File: config.mk
export PLATFORM = ihp-sg13g2
export DESIGN_NAME = timing_gen
export DESIGN_NICKNAME = d
export VERILOG_FILES = /design/src/rtl/lvdc_timing_pkg.sv /design/src/rtl/timing_slot_counter.sv /design/src/rtl/timing_gen.sv
export SDC_FILE = /design/constraint.sdc
export NUM_CORES = 1
export LEC_CHECK = 0
export ABC_AREA = 0
export BUFFER_PORTS_ARGS = -buffer_cell sg13g2_buf_2
export CAP_MARGIN = 40
export CORE_AREA = 25 25 88 91
export CTS_CLUSTER_SIZE = 8
export DETAILED_ROUTE_END_ITERATION = 6
export DIE_AREA = 0 0 113 116
export PLACE_DENSITY = 0.57
export SLEW_MARGIN = 20
export SYNTH_ARGS = -nofsm -noshare
export SYNTH_HDL_FRONTEND = slang
export SYNTH_SLANG_ARGS = --single-unit
File: constraint.sdc
create_clock -name SIM_CLK -period 1.15 [get_ports SIM_CLK]
set_input_delay 0.23 -clock SIM_CLK [delete_from_list [all_inputs] [get_ports SIM_CLK]]
set_output_delay 0.23 -clock SIM_CLK [all_outputs]
set_load 0.02 [all_outputs]
File: src/rtl/lvdc_timing_pkg.sv
// Shared constants and slot encoding for the LVDA/LVDC master timing chain.
package lvdc_timing_pkg;
    typedef enum logic [1:0] {
        SLOT_W = 2'd0,
        SLOT_X = 2'd1,
        SLOT_Y = 2'd2,
        SLOT_Z = 2'd3
    } slot_e;

    localparam int DEF_SLOT_TICKS  = 4;
    localparam int DEF_PULSE_TICKS = 3;
    localparam int DEF_NUM_BT      = 14;
    localparam int PH_W            = 2;
endpackage

File: src/rtl/timing_slot_counter.sv
// Tick/slot counter: walks W->X->Y->Z, SLOT_TICKS clocks per slot, wrap marks the bit-time end.
module timing_slot_counter
    import lvdc_timing_pkg::*;
#(
    parameter int SLOT_TICKS = DEF_SLOT_TICKS,
    parameter int TICK_W     = $clog2(SLOT_TICKS)
) (
    input  logic              clk,
    input  logic              rst_n,
    input  logic              en,
    output slot_e             slot,
    output logic [TICK_W-1:0] tick,
    output logic              wrap
);
    logic tick_last;

    assign tick_last = (tick == TICK_W'(SLOT_TICKS - 1));
    assign wrap      = en && tick_last && (slot == SLOT_Z);

    always_ff @(posedge clk) begin
        if (!rst_n) begin
            tick <= '0;
            slot <= SLOT_W;
        end else if (en) begin
            if (tick_last) begin
                tick <= '0;
                slot <= slot_e'(2'(slot) + 2'd1);
            end else begin
                tick <= tick + TICK_W'(1);
            end
        end
    end
endmodule

File: src/rtl/timing_gen.sv
// Master timing generator: four non-overlapping DA phases per bit time, BT/PH counters, run/halt/step.
module timing_gen
    import lvdc_timing_pkg::*;
#(
    parameter int SLOT_TICKS  = DEF_SLOT_TICKS,
    parameter int PULSE_TICKS = DEF_PULSE_TICKS,
    parameter int NUM_BT      = DEF_NUM_BT,
    parameter int BT_W        = 4
) (
    input  logic            SIM_CLK,
    input  logic            SIM_RST,
    input  logic            RUN,
    input  logic            STEP,
    output logic            WDA,
    output logic            XDA,
    output logic            YDA,
    output logic            ZDA,
    output logic [BT_W-1:0] BT,
    output logic [PH_W-1:0] PH,
    output logic            BT_END,
    output logic            PH_END,
    output logic            HALTED
);
    localparam int TICK_W = $clog2(SLOT_TICKS);

    if (PULSE_TICKS < 1 || PULSE_TICKS >= SLOT_TICKS) begin : g_bad_pulse
        $error("timing_gen: PULSE_TICKS must be in [1, SLOT_TICKS-1]");
    end
    if ((1 << BT_W) < NUM_BT) begin : g_bad_bt_w
        $error("timing_gen: BT_W too narrow for NUM_BT");
    end

    slot_e             slot;
    logic [TICK_W-1:0] tick;
    logic              bt_wrap;
    logic              running;
    logic              step_pending;
    logic              stop;
    logic [3:0]        da;

    timing_slot_counter #(
        .SLOT_TICKS(SLOT_TICKS),
        .TICK_W    (TICK_W)
    ) u_slot (
        .clk  (SIM_CLK),
        .rst_n(SIM_RST),
        .en   (running),
        .slot (slot),
        .tick (tick),
        .wrap (bt_wrap)
    );

    // A stepped bit time halts exactly like a free run with RUN low.
    assign stop = !RUN || (step_pending && !RUN);

    always_ff @(posedge SIM_CLK) begin
        if (!SIM_RST) begin
            running      <= 1'b0;
            step_pending <= 1'b0;
            BT           <= '0;
            PH           <= '0;
            da           <= '0;
            BT_END       <= 1'b0;
            PH_END       <= 1'b0;
        end else begin
            if (!running) begin
                if (RUN || STEP) begin
                    running      <= 1'b1;
                    step_pending <= STEP && !RUN;
                end
            end else begin
                if (RUN) step_pending <= 1'b0;
                if (bt_wrap) begin
                    if (BT == BT_W'(NUM_BT - 1)) begin
                        BT <= '0;
                        PH <= PH + PH_W'(1);
                    end else begin
                        BT <= BT + BT_W'(1);
                    end
                    if (stop) begin
                        running      <= 1'b0;
                        step_pending <= 1'b0;
                    end
                end
            end
            da     <= (running && tick < TICK_W'(PULSE_TICKS)) ? (4'b0001 << slot) : 4'b0000;
            BT_END <= bt_wrap;
            PH_END <= bt_wrap && (BT == BT_W'(NUM_BT - 1));
        end
    end

    assign {ZDA, YDA, XDA, WDA} = da;
    assign HALTED = !running;
endmodule

==> out/qor.yml, run 1 <==
routing:
  via_per_inst: 4.87
  drc: 0
  first_iter_violations: 33
  vias: 599
  wl_per_cell_um: 19.8
  drt-total-wl_mm: 2.43
  drt_pass1_iterations: 3
  ant_nets: 0
critical_path:
  path_depth: 5
  ff2ff_path_depth: 5
  crit_slowest_cell: "dfrbpq_1"
  worstSetupPathType: "reg2reg"
  cp.required_ns: 1.21
  slowest_delay_ns: 0.25
  path_max_fanout: 6
  path_cells: "nand3_1, buf_1, buf_1, or4_1, a21oi_1"
  cp_num_buf_inv: 2
  crit_top_cell: "buf_1"
  crit_path_end_kind: "flip-flop"
  worstSetupStartpointType: "flip-flop"
  cp.arrival_ns: 1.13
  crit_family: "simple AND/OR/NAND/NOR gates"
yosys:
  syn_area_um2: 1430
  yosys_warnings: 1
  netlist.area_leader.share_pct: 58.2
  syn_area_per_cell_um2: 18.3
  synthTopCellsByArea: "dfrbpq_1 58%, nor2_1 4.1%, o21ai_1 3.8%"
  syn_inst: 78
  synth.largest_area_cell: "dfrbpq_1"
  synth_cell_types: 24
  synth_seq_area_share_pct: 58.2
  synth-seq-cells: 17
floorplanning:
  start_util_pct: 35.7
  die-area_um2: 13100
  ios: 17
  core.rowCount: 17
  core_um2: 4010
  dieHeight_um: 116
  fp.dieW_um: 113
  well_tap_count: 0
clock_tree:
  post-cts-setup-buffers: 0
  cts_tree: "built"
  cts_sinks: 17
  clk_pin_slew_worst_paths_ns: 0.05
  cts_resized: 0
  root_buffer: "buf_2"
  ctsHtreeMaxLevel: 2
  cts_made_buffers: 5
  cts_hold_buf: 0
  clockBufferDepth: 2
  insertion_delay_ns: 0.18
power:
  p_switching_uw: 164
  peakVddDrop_mv: 2.45
  p_int_uw: 919
  p_leak_nw: 143
  clockPowerShare_pct: 20.5
  power_density_nw_per_um2: 614
  p_comb_share_pct: 4.3
  power_frac_seq_pct: 75.2
  p_sw_share_pct: 15.2
sta:
  fmax_ghz: 0.934
  final.setup.worst_slack_ns: 0.0790
  finClkSkew_ns: 0.00424
  period_minus_slack_ns: 1.07
  drv_fanout: 0
  tightest_slew_ns: 0.227
  setup_tns_ns: 0
  slew_headroom_pct: 91.0
  rsz0062_at_grt: "false"
  fin_crit_sh_pct: 93.1
  setup_violations: 0
  final_hold_viol_count: 0
  report.final.slew_viol_count: 0
finish:
  regArea_um2: 833
  drive_above_1_share_pct: 18.7
  mostFrequentLayoutCell: "buf_2"
  nFillCells: 264
  final_cell_mix: "21 x buf_2, 17 x dfrbpq_1, 17 x tiehi, 10 x inv_1"
  nets: 126
  diodes: 0
  multiInputGateArea_um2: 506
  area_delta_synth_final_pct: 23.5
global_routing:
  grt_max_degree: 9
  grt_pass1_vias: 636
  overflow: 0
  grt.total_usage_pct: 2.86
  grt_first_pass_wirelength_mm: 3.91
  antenna_found_initial: 0
min_path:
  min_path_type: "in2reg"
  hold_depth: 3
flow_run:
  maxCapViolations: 0
place:
  dpl.hpwl_mm: 1.97
  dp_worst_setup_slack_ns: 0.109
  portBuffers: 16
  gp_congestion: 0.484
outcome:
  status: "finished clean"
## stage by stage
stage | hold WS (ns) | utilization [%] | instances | power (mW) | area [µm²]
CTS | 0.201 | 44.0 | 123 | 1.09 | 1770
detailed placement | 0.321 | 42.5 | 115 | 0.874 | 1700
floorplan | 0.284 | - | 94 | 0.859 | 1550
finish | 0.209 | 44.0 | 123 | 1.08 | 1770
global route | 0.198 | 44.0 | 123 | 1.13 | 1770
global placement | 0.304 | 42.5 | 115 | 0.873 | 1700
## synthesized netlist by cell type, drive strengths merged
cell type	number
a21oi	5
a221oi	1
and2	4
buf	3
dfrbpq	17
inv	7
mux2	2
nand2	3
nand2b	1
nand3	3
nand4	4
nor2	8
nor3	3
nor4	2
o21ai	6
or2	1
or3	2
or4	2
tiehi	1
xnor2	1
xor2	2
## final cells by class
type | count | share of cell area (%)
sequential | 17 | 47.2
multi-input combinational | 50 | 28.7
timing repair buffer | 24 | 11.5
tie | 17 | 6.99
clock buffer | 5 | 2.57
inverter | 7 | 2.16
clock inverter | 3 | 0.925
## worst paths after layout
kind                   from      end  slack [ns]
max          u_slot.slot[0]    BT[3]        0.08
min reg2reg  u_slot.slot[1]    da[1]        0.34
max reg2reg  u_slot.slot[0]    BT[3]        0.08
min                     RUN  running        0.21
## worst register-to-register path, stage delays in order (launching register included)
cell and delay, ns:
dfrbpq_1 0.25, nand3_1 0.15, buf_1 0.14, buf_1 0.14
or4_1 0.20, a21oi_1 0.07
## cell families (layout without fill, tap and decap cells)
| logic type | Yosys count | count (layout) | share of synthesized area, % |
|---|---|---|---|
| buffers and inverters | 10 | 39 | 5.84 |
| other | 1 | 17 | 0.508 |
| flip-flops | 17 | 17 | 58.2 |
| multiplexers | 2 | 2 | 2.54 |
| AND/OR/NAND/NOR | 33 | 33 | 21.8 |
| AO/OA/AOI/OAI | 12 | 12 | 7.99 |
| XOR/XNOR | 3 | 3 | 3.05 |
## registers in the layout (all words and copies together) (netlist names)
signal	count
u_slot.slot	2
PH	2
BT	4
PH_END	1
running	1
da	4
BT_END	1
u_slot.tick	2
## layer usage
| layer | vias up | routed length (µm) | GRT usage (%) |
|---|---|---|---|
| Metal1 | 352 | - | - |
| Metal2 | 245 | 1470 | 7.81 |
| Metal3 | 2 | 949 | 4.00 |
| Metal4 | 0 | 15 | 0 |
| Metal5 | - | 0 | 0 |
## power groups by stage
stage                     logic [mW]  clock network (mW)  registers, mW
after global routing          0.0551               0.258          0.813
final                         0.0469               0.222          0.814
after global placement        0.0463                   0          0.827
after CTS                     0.0469               0.231          0.814
after detailed placement      0.0467                   0          0.827
after floorplan               0.0296                   0          0.829
No activity file was read; power rests on OpenSTA's default activity.
==> run 2: changes to the inputs <==
Settings changed: CTS_BUF_LIST set to sg13g2_buf_16.
==> run 2 against run 1 <==
Net effect: die area unchanged; routed wire length up 0.33%; global-route usage hardly changed; setup slack gained 0.017 ns; non-clock buffer count unchanged; first-iteration DRC count decreased by 52%; via count increased by 3.0%; critical path type unchanged; total power rose by 58%; sequential power up 1%; maximum frequency up 1.7%; sequential share of layout area fell by 4.4 points; clock power grew to 3.8 times the previous value.
==> out/qor.yml, run 2 (same netlist as run 1, synthesis figures left out) <==
floorplanning:
  well_tap_count: 0
  ios: 17
  fp.dieW_um: 113
  dieHeight_um: 116
  core.rowCount: 17
  start_util_pct: 35.7
  core_um2: 4010
  die-area_um2: 13100
critical_path:
  path_cells: "nand3_1, buf_1, buf_1, or4_1, a21oi_1"
  cp.arrival_ns: 1.06
  r2r_end: "BT[3]"
  worstSetupPathType: "reg2reg"
  cp-endpoint: "BT[3]"
  ff2ff_path_depth: 5
  slowest_delay_ns: 0.23
  crit_slowest_cell: "dfrbpq_1"
  crit_top_cell: "buf_1"
  cp.required_ns: 1.15
  worstSetupStartpointType: "flip-flop"
  cp-startpoint: "u_slot.slot[0]"
  r2r-start: "u_slot.slot[0]"
  r2r_slack_ns: 0.1
  crit_path_end_kind: "flip-flop"
  path_max_fanout: 6
clock_tree:
  ctsHtreeMaxLevel: 2
  insertion_delay_ns: 0.13
  root_buffer: "buf_16"
  cts_made_buffers: 5
  cts_tree: "built"
  clk_pin_slew_worst_paths_ns: 0.02
  cts_sinks: 17
  cts_resized: 0
  post-cts-setup-buffers: 0
  cts_hold_buf: 0
  clockBufferDepth: 2
sta:
  setup_tns_ns: 0
  tightest_slew_ns: 0.228
  setup_violations: 0
  finClkSkew_ns: 0.000124
  rsz0062_at_grt: "false"
  drv_fanout: 0
  fin_crit_sh_pct: 91.6
  report.final.slew_viol_count: 0
  slew_headroom_pct: 90.9
  period_minus_slack_ns: 1.05
  final_hold_viol_count: 0
  fmax_ghz: 0.949
outcome:
  status: "finished clean"
finish:
  nets: 126
  final_cell_mix: "17 x dfrbpq_1, 17 x tiehi, 16 x buf_2, 10 x inv_1"
  instances_no_fill: 123
  drive_above_1_share_pct: 18.7
  reg.largest.list: "BT: 4 flops, da: 4 flops"
  final_util_pct: 48.6
  nFillCells: 251
  area_delta_synth_final_pct: 36.2
  fin_area_um2: 1950
  diodes: 0
global_routing:
  overflow: 0
  grt_max_degree: 9
  grt_pass1_vias: 645
  grt.total_usage_pct: 2.84
  antenna_found_initial: 0
  grt_first_pass_wirelength_mm: 3.92
place:
  portBuffers: 16
  gp_congestion: 0.484
  place_area_um2: 1700
  dpl.hpwl_mm: 1.97
  dp_cells: 115
routing:
  via_per_inst: 5.02
  drt-total-wl_mm: 2.44
  ant_nets: 0
  first_iter_violations: 16
  drc: 0
  vias: 617
  wl_per_cell_um: 19.8
  drt_pass1_iterations: 4
power:
  p_switching_uw: 238
  p_comb_share_pct: 2.8
  peakVddDrop_mv: 2.63
  power_frac_seq_pct: 48.1
  power_mw: 1.71
  power_density_nw_per_um2: 878
  p_int_mw: 1.47
  clockPowerShare_pct: 49.2
  p_sw_share_pct: 13.9
  p_leak_nw: 137
min_path:
  min_path_type: "in2reg"
flow_run:
  maxCapViolations: 0
## run 2: cell types whose count changed in the layout (fill, tap and decap cells not counted)
cell	change
buf_16	+5
buf_2	-5
## run 2: worst min-delay path by stage
| stage | startpoint | endpoint | cells after the start |
|---|---|---|---|
| 5_1_grt | RUN | running | 3 |
| 3_3_place_gp | u_slot.slot[1] | da[1] | 1 |
| 4_1_cts | RUN | running | 3 |
| 6_report | RUN | running | 3 |
| 3_5_place_dp | u_slot.slot[1] | da[1] | 1 |
| 2_1_floorplan | u_slot.slot[0] | da[2] | 1 |
## run 2: metal layers
| metal | GRT usage (%) | routed length (µm) | up-vias |
|---|---|---|---|
| Metal5 | 0 | 0 | - |
| Metal4 | 0 | 7 | 0 |
| Metal3 | 3.92 | 962 | 4 |
| Metal2 | 7.84 | 1470 | 257 |
| Metal1 | - | - | 356 |
## run 2: through the flow
step	hold WS [ns]	setup slack [ns]
after floorplan	0.284	0.179
after global placement	0.304	0.142
after detailed placement	0.321	0.109
after CTS	0.268	0.0970
after global routing	0.286	0.0306
final	0.270	0.0964
## run 2: critical path, delay by kind of cell (launching register included)
family	cells	cell delay (ns)
AO/OA/AOI/OAI	1	0.07
AND/OR/NAND/NOR	2	0.35
flip-flops	1	0.23
buffers and inverters	2	0.28
## run 2: area by class of cell
| class | count | area, µm² | share of cell area (%) |
|---|---|---|---|
| flip-flops and latches | 17 | 833 | 42.8 |
| tie cells | 17 | 123 | 6.34 |
| inverters | 7 | 38.1 | 1.96 |
| clock buffers | 5 | 227 | 11.6 |
| repair buffers | 24 | 203 | 10.4 |
| clock inverters | 3 | 16.3 | 0.839 |
| multi-input cells | 50 | 506 | 26.0 |
## run 2: power by group through the flow
stage / combinational, mW / sequential [mW] / clock, mW
3_3_place_gp: 0.0463 / 0.827 / 0
6_report: 0.0475 / 0.822 / 0.840
5_1_grt: 0.0555 / 0.822 / 0.874
4_1_cts: 0.0469 / 0.821 / 0.851
2_1_floorplan: 0.0296 / 0.829 / 0
3_5_place_dp: 0.0467 / 0.827 / 0
